==> src/rtl/alu_rs.sv <==
// alu_rs: ALU reservation station with CDB wakeup and a registered valid/ready issue stage
module alu_rs #(
    parameter int RS_SIZE = 8,
    parameter int DATA_W  = 32,
    parameter int TAG_W   = 4,
    parameter int NAME_W  = 5,
    parameter int OP_W    = 5
) (
    input  logic              clk,
    input  logic              rst,
    input  logic              flush,
    input  logic              alloc_en,
    input  logic [OP_W-1:0]   alloc_op,
    input  logic [NAME_W-1:0] alloc_name,
    input  logic [TAG_W-1:0]  alloc_tag,
    input  logic              alloc_rdy1,
    input  logic              alloc_rdy2,
    input  logic [DATA_W-1:0] alloc_val1,
    input  logic [DATA_W-1:0] alloc_val2,
    input  logic [TAG_W-1:0]  alloc_src1,
    input  logic [TAG_W-1:0]  alloc_src2,
    output logic              full,
    input  logic              cdb_en,
    input  logic [TAG_W-1:0]  cdb_tag,
    input  logic [DATA_W-1:0] cdb_data,
    output logic              issue_valid,
    input  logic              issue_ready,
    output logic [OP_W-1:0]   issue_op,
    output logic [DATA_W-1:0] issue_a,
    output logic [DATA_W-1:0] issue_b,
    output logic [NAME_W-1:0] issue_name,
    output logic [TAG_W-1:0]  issue_tag
);
    localparam int IW = (RS_SIZE > 1) ? $clog2(RS_SIZE) : 1;

    logic [RS_SIZE-1:0] busy_q, busy_d, rdy1_q, rdy1_d, rdy2_q, rdy2_d;
    logic [OP_W-1:0]    op_q   [RS_SIZE];
    logic [OP_W-1:0]    op_d   [RS_SIZE];
    logic [NAME_W-1:0]  name_q [RS_SIZE];
    logic [NAME_W-1:0]  name_d [RS_SIZE];
    logic [TAG_W-1:0]   tag_q  [RS_SIZE];
    logic [TAG_W-1:0]   tag_d  [RS_SIZE];
    logic [TAG_W-1:0]   src1_q [RS_SIZE];
    logic [TAG_W-1:0]   src1_d [RS_SIZE];
    logic [TAG_W-1:0]   src2_q [RS_SIZE];
    logic [TAG_W-1:0]   src2_d [RS_SIZE];
    logic [DATA_W-1:0]  val1_q [RS_SIZE];
    logic [DATA_W-1:0]  val1_d [RS_SIZE];
    logic [DATA_W-1:0]  val2_q [RS_SIZE];
    logic [DATA_W-1:0]  val2_d [RS_SIZE];

    logic              issue_valid_q, issue_valid_d;
    logic [OP_W-1:0]   issue_op_q, issue_op_d;
    logic [DATA_W-1:0] issue_a_q, issue_a_d, issue_b_q, issue_b_d;
    logic [NAME_W-1:0] issue_name_q, issue_name_d;
    logic [TAG_W-1:0]  issue_tag_q, issue_tag_d;

    logic [IW-1:0] free_idx, iss_idx;
    logic          has_elig, load;

    assign full        = &busy_q;
    assign load        = !issue_valid_q || issue_ready;
    assign issue_valid = issue_valid_q;
    assign issue_op    = issue_op_q;
    assign issue_a     = issue_a_q;
    assign issue_b     = issue_b_q;
    assign issue_name  = issue_name_q;
    assign issue_tag   = issue_tag_q;

    // Priority pick of lowest free slot and lowest eligible slot from registered state
    always_comb begin
        free_idx = '0;
        iss_idx  = '0;
        has_elig = 1'b0;
        for (int i = RS_SIZE - 1; i >= 0; i--) begin
            if (!busy_q[i]) free_idx = IW'(i);
            if (busy_q[i] && rdy1_q[i] && rdy2_q[i]) begin
                iss_idx  = IW'(i);
                has_elig = 1'b1;
            end
        end
    end

    // Next state: wakeup, issue into output stage, allocation with CDB bypass, flush last
    always_comb begin
        busy_d        = busy_q;
        rdy1_d        = rdy1_q;
        rdy2_d        = rdy2_q;
        op_d          = op_q;
        name_d        = name_q;
        tag_d         = tag_q;
        src1_d        = src1_q;
        src2_d        = src2_q;
        val1_d        = val1_q;
        val2_d        = val2_q;
        issue_valid_d = issue_valid_q;
        issue_op_d    = issue_op_q;
        issue_a_d     = issue_a_q;
        issue_b_d     = issue_b_q;
        issue_name_d  = issue_name_q;
        issue_tag_d   = issue_tag_q;
        for (int i = 0; i < RS_SIZE; i++) begin
            if (cdb_en && busy_q[i] && !rdy1_q[i] && src1_q[i] == cdb_tag) begin
                rdy1_d[i] = 1'b1;
                val1_d[i] = cdb_data;
            end
            if (cdb_en && busy_q[i] && !rdy2_q[i] && src2_q[i] == cdb_tag) begin
                rdy2_d[i] = 1'b1;
                val2_d[i] = cdb_data;
            end
        end
        if (load) begin
            issue_valid_d = has_elig;
            if (has_elig) begin
                busy_d[iss_idx] = 1'b0;
                issue_op_d      = op_q[iss_idx];
                issue_a_d       = val1_q[iss_idx];
                issue_b_d       = val2_q[iss_idx];
                issue_name_d    = name_q[iss_idx];
                issue_tag_d     = tag_q[iss_idx];
            end
        end
        if (alloc_en && !full) begin
            busy_d[free_idx] = 1'b1;
            op_d[free_idx]   = alloc_op;
            name_d[free_idx] = alloc_name;
            tag_d[free_idx]  = alloc_tag;
            src1_d[free_idx] = alloc_src1;
            src2_d[free_idx] = alloc_src2;
            rdy1_d[free_idx] = alloc_rdy1 || (cdb_en && alloc_src1 == cdb_tag);
            rdy2_d[free_idx] = alloc_rdy2 || (cdb_en && alloc_src2 == cdb_tag);
            val1_d[free_idx] = alloc_rdy1 ? alloc_val1 : cdb_data;
            val2_d[free_idx] = alloc_rdy2 ? alloc_val2 : cdb_data;
        end
        if (flush) begin
            busy_d        = '0;
            rdy1_d        = '0;
            rdy2_d        = '0;
            issue_valid_d = 1'b0;
            issue_op_d    = '0;
            issue_a_d     = '0;
            issue_b_d     = '0;
            issue_name_d  = '0;
            issue_tag_d   = '0;
        end
    end

    // Control and output-stage registers with active-low synchronous reset
    always_ff @(posedge clk) begin
        if (!rst) begin
            busy_q        <= '0;
            rdy1_q        <= '0;
            rdy2_q        <= '0;
            issue_valid_q <= 1'b0;
            issue_op_q    <= '0;
            issue_a_q     <= '0;
            issue_b_q     <= '0;
            issue_name_q  <= '0;
            issue_tag_q   <= '0;
        end else begin
            busy_q        <= busy_d;
            rdy1_q        <= rdy1_d;
            rdy2_q        <= rdy2_d;
            issue_valid_q <= issue_valid_d;
            issue_op_q    <= issue_op_d;
            issue_a_q     <= issue_a_d;
            issue_b_q     <= issue_b_d;
            issue_name_q  <= issue_name_d;
            issue_tag_q   <= issue_tag_d;
        end
    end

    // Entry payload is only meaningful while busy, so it needs no reset
    always_ff @(posedge clk) begin
        op_q   <= op_d;
        name_q <= name_d;
        tag_q  <= tag_d;
        src1_q <= src1_d;
        src2_q <= src2_d;
        val1_q <= val1_d;
        val2_q <= val2_d;
    end
endmodule

==> config.mk <==
export PLATFORM = asap7
export DESIGN_NAME = alu_rs
export DESIGN_NICKNAME = d
export VERILOG_FILES = /design/src/rtl/alu_rs.sv
export SDC_FILE = /design/constraint.sdc
export NUM_CORES = 2
export LEC_CHECK = 0
export BUFFER_PORTS_ARGS = -buffer_cell BUFx2_ASAP7_75t_R
export CORE_ASPECT_RATIO = 1.75
export CORE_MARGIN = 2.5
export CORE_UTILIZATION = 45
export CORNER = TC
export CTS_CLUSTER_SIZE = 12
export DETAILED_ROUTE_END_ITERATION = 6
export SLEW_MARGIN = 5
export SYNTH_ARGS = -nofsm -noshare
export SYNTH_HDL_FRONTEND = slang
export SYNTH_SLANG_ARGS = --single-unit
==> constraint.sdc <==
# times in ps, capacitances in fF
create_clock -name clk -period 475 [get_ports clk]
set_clock_uncertainty 10 [all_clocks]
set_input_delay 95 -clock clk [delete_from_list [all_inputs] [get_ports clk]]
set_output_delay 95 -clock clk [all_outputs]
set_load 3 [all_outputs]
==> flow_summary_export.csv <==
group,metric,value,unit
synthesis,post_synth_instance_area,569,um^2
sta,grt_setup_unrepaired,"no",
critical_path,setup.worst_path.class,"reg -> reg",
synthesis,yosys-top-cells-area,"DFFHQNx1_ASAP7_75t_R 41%, AO21x1_ASAP7_75t_R 11%, AO221x1_ASAP7_75t_R 5.8%, NOR2x1_ASAP7_75t_R 5.7%, BUFx2_ASAP7_75t_R 5.5%",
global_route,total_routing_usage_gr,11.9,%
flow_run,maxCapViolations,0,
synthesis,yosysWarningCount,1,
synthesis,synth_compound_gate_area_share,32.5,%
synthesis,synth_simple_gate_area_share,15.9,%
power,power.density_cell_area,8340,mW/mm^2
final_layout,share_of_final_layout_standard_cells_stronger_than_drive_strength_1,24.6,%
floorplanning,row_count,173,
synthesis,synth_top_cell_by_area,"DFFHQNx1_ASAP7_75t_R",
route,first_iter_violations,1217,
cts,clk_path_buf_depth,3,
synthesis,yosys.area_share.adder,0,%
synthesis,syn-mean-instance-area,0.128,um^2
final_layout,instances_no_fill,4815,
power,design_power_total,0.00511,W
floorplanning,floorplan.die.width,31.9,um
critical_path,setup.worst_path.end_class,"flip-flop",
final_layout,areaGrowthSynthToFinish,7.47,%
final_layout,layout.filler_cells,6571,
synthesis,synth-seq-area-share,40.5,%
sta,worst_slew_margin_rel,19.9,%
cts,cts.reportedPaths.clkPinSlew,13,ps
cts,cts.root.buffer_cell,"BUFx16f_ASAP7_75t_R",
sta,timing.final.crit_period,444,ps
critical_path,crit_path_max_fanout,70,
run_status,run_status,"complete, no violations",
power,leakage,594,nW
synthesis,syn_inst,4433,
cts,number_of_buffers_inserted_by_post_cts_setup_repair,0,
floorplanning,count_of_boundary_i_o_pins,210,
cts,cts_hold_buffers,0,
sta,min_period_over_period,93.5,%
critical_path,critPathArrivalTime,508,ps
route,ant_nets,0,
sta,tightestPinTransition,256,ps
final_layout,num_antenna_cells,0,
cts,clkLatencyLatePin,94,ps
cts,clock_sinks,791,
global_route,wire_length_of_the_first_global_routing_pass,24300,um
place,dp_hpwl,10400,um
power,vdd_drop_max,5.61,mV
sta,finalSetupViolations,0,
min_path,worstHoldPathType,"in -> reg",
final_layout,finalNetCount,4501,
route,drc_errors,0,
synthesis,ys_types,31,
floorplanning,start_util,45.4,%
place,placement.setup.worst_slack,25.3,ps
route,vias_per_cell,8.92,
synthesis,post_synth_xor_area_fraction,1.86,%
global_route,grt_start_max_net_pins,86,
critical_path,startpoint_type,"flip-flop",
cts,cts.repair.resized,0,
synthesis,synthesis.nets,4563,
cts,cts.htree.levels,3,
floorplanning,die-area,0.00166,mm^2
place,place.gp.congestion,0.578,
sta,timing.fmax,2.25,GHz
synthesis,ys_ff_latch,791,
floorplanning,placeableCoreArea,0.00125,mm^2
route,detail_route.first_pass.iterations,5,
sta,fin_ws,31.0,ps
cts,cts_inserted_buffers,75,
sta,worst_hold_slack,27.2,ps
global_route,number_of_global_route_vias_before_repair,38100,
sta,report.final.slew_viol_count,0,
sta,finalHoldViolations,0,
critical_path,worst-endpoint-required,539,ps
synthesis,largest_family_of_logic_cells_by_synthesized_area,"compound AO/OA/AOI/OAI gates",
synthesis,synthDominantCellAreaShare,40.5,%
cts,tritoncts,"built",
route,drt-total-wl,17200,um
sta,setup-tns-final,0,ps
place,post-place-cells,4727,
global_route,grt_overflow,0,
floorplanning,die_y,52.1,um
place,io_buffers,209,
route,detail_route.wl_per_cell,3.57,um
route,vias,42900,
[layout make-up]
cell class | instances | area (um^2) | area share, %
multi-input combinational | 2767 | 286 | 46.7
sequential | 791 | 231 | 37.7
clock buffer | 87 | 34.1 | 5.57
timing repair buffer | 336 | 31.0 | 5.07
inverter | 400 | 17.5 | 2.86
tap | 433 | 12.6 | 2.06
clock inverter | 1 | 0.146 | 0.0238
[critical path, stage by stage (launching register included)]
cell and delay [ps]:
DFFHQNx2_ASAP7_75t_R 63, BUFx6f_ASAP7_75t_R 52, INVx1_ASAP7_75t_R 67, NAND2x1_ASAP7_75t_R 93, BUFx10_ASAP7_75t_R 53, AO32x1_ASAP7_75t_R 36
AO21x1_ASAP7_75t_R 17
[layout by cell type (no fill, tap or decap), drive strengths merged]
cell type,n
OR3,181
AO33,1
AO221,226
AND4,27
OAI21,44
NAND2,117
AO32,159
AOI22,3
OA22,3
OA21,258
OR5,1
INV,401
NOR2,371
AO31,2
AOI21,8
AO21,742
OA33,3
BUF,423
XNOR2,8
AND3,89
AND2,226
DFFHQN,791
AND5,5
OR2,9
XOR2,58
AOI221,79
OA211,83
AO22,64
[synthesized netlist by cell type (all sizes together)]
library cell  instances
AND2                226
AND3                 89
AND4                 27
AND5                  5
AO21                742
AO22                 64
AO221               226
AO31                  2
AO32                159
AO33                  1
AOI21                 8
AOI22                 3
AOI221               79
BUF                 475
DFFHQN              791
INV                 400
NAND2               117
NOR2                371
OA21                258
OA211                83
OA22                  3
OA33                  3
OAI21                44
OR2                   9
OR3                 181
OR5                   1
XNOR2                 8
XOR2                 58
[metrics by stage]
stage / util (%) / area (um^2)
2_1_floorplan: - / 569
3_3_place_gp: 46.1 / 578
3_5_place_dp: 46.1 / 578
4_1_cts: 48.8 / 612
5_1_grt: 48.8 / 612
6_report: 48.8 / 612
[path summary, 6_finish.rpt]
path	startpoint	end	slack, ps	cells past startpoint
setup reg to reg	busy_q[0]	val2_q[42]	31	6
hold / removal	alloc_op[2]	op_q[17]	27	2
setup / recovery	busy_q[0]	val2_q[42]	31	6
hold reg to reg	tag_q[0]	tag_q[0]	41	1
[sequential cells by signal, indices dropped and copies added (netlist names), 8 cells and up]
name     cells
val1_q     256
val2_q     256
name_q      40
op_q        40
issue_a     32
issue_b     32
src1_q      32
src2_q      32
tag_q       32
busy_q       8
rdy1_q       8
rdy2_q       8
[power breakdown]
part,switching [W],internal [W]
Sequential,0.0000770,0.00216
Combinational,0.000212,0.000254
Clock,0.000785,0.00162
Total,0.00107,0.00403
[cells by family (layout without fill, tap and decap cells)]
logic type      count (synthesis)  in the layout
buf+inv                       875            824
xor+xnor                       66             66
compound gates               1675           1675
simple gates                 1026           1026
flops                         791            791
[routing by layer]
layer | GRT usage [%] | up-vias | wire [um]
M4 | 2.94 | 342 | 1970
M6 | 0 | 2 | 0
M5 | 2.41 | 4 | 451
M3 | 26.3 | 3142 | 8900
M1 | - | 15400 | -
M2 | 25.4 | 24000 | 5840
M7 | 0 | - | 4
No activity file was read; power rests on OpenSTA's default activity.
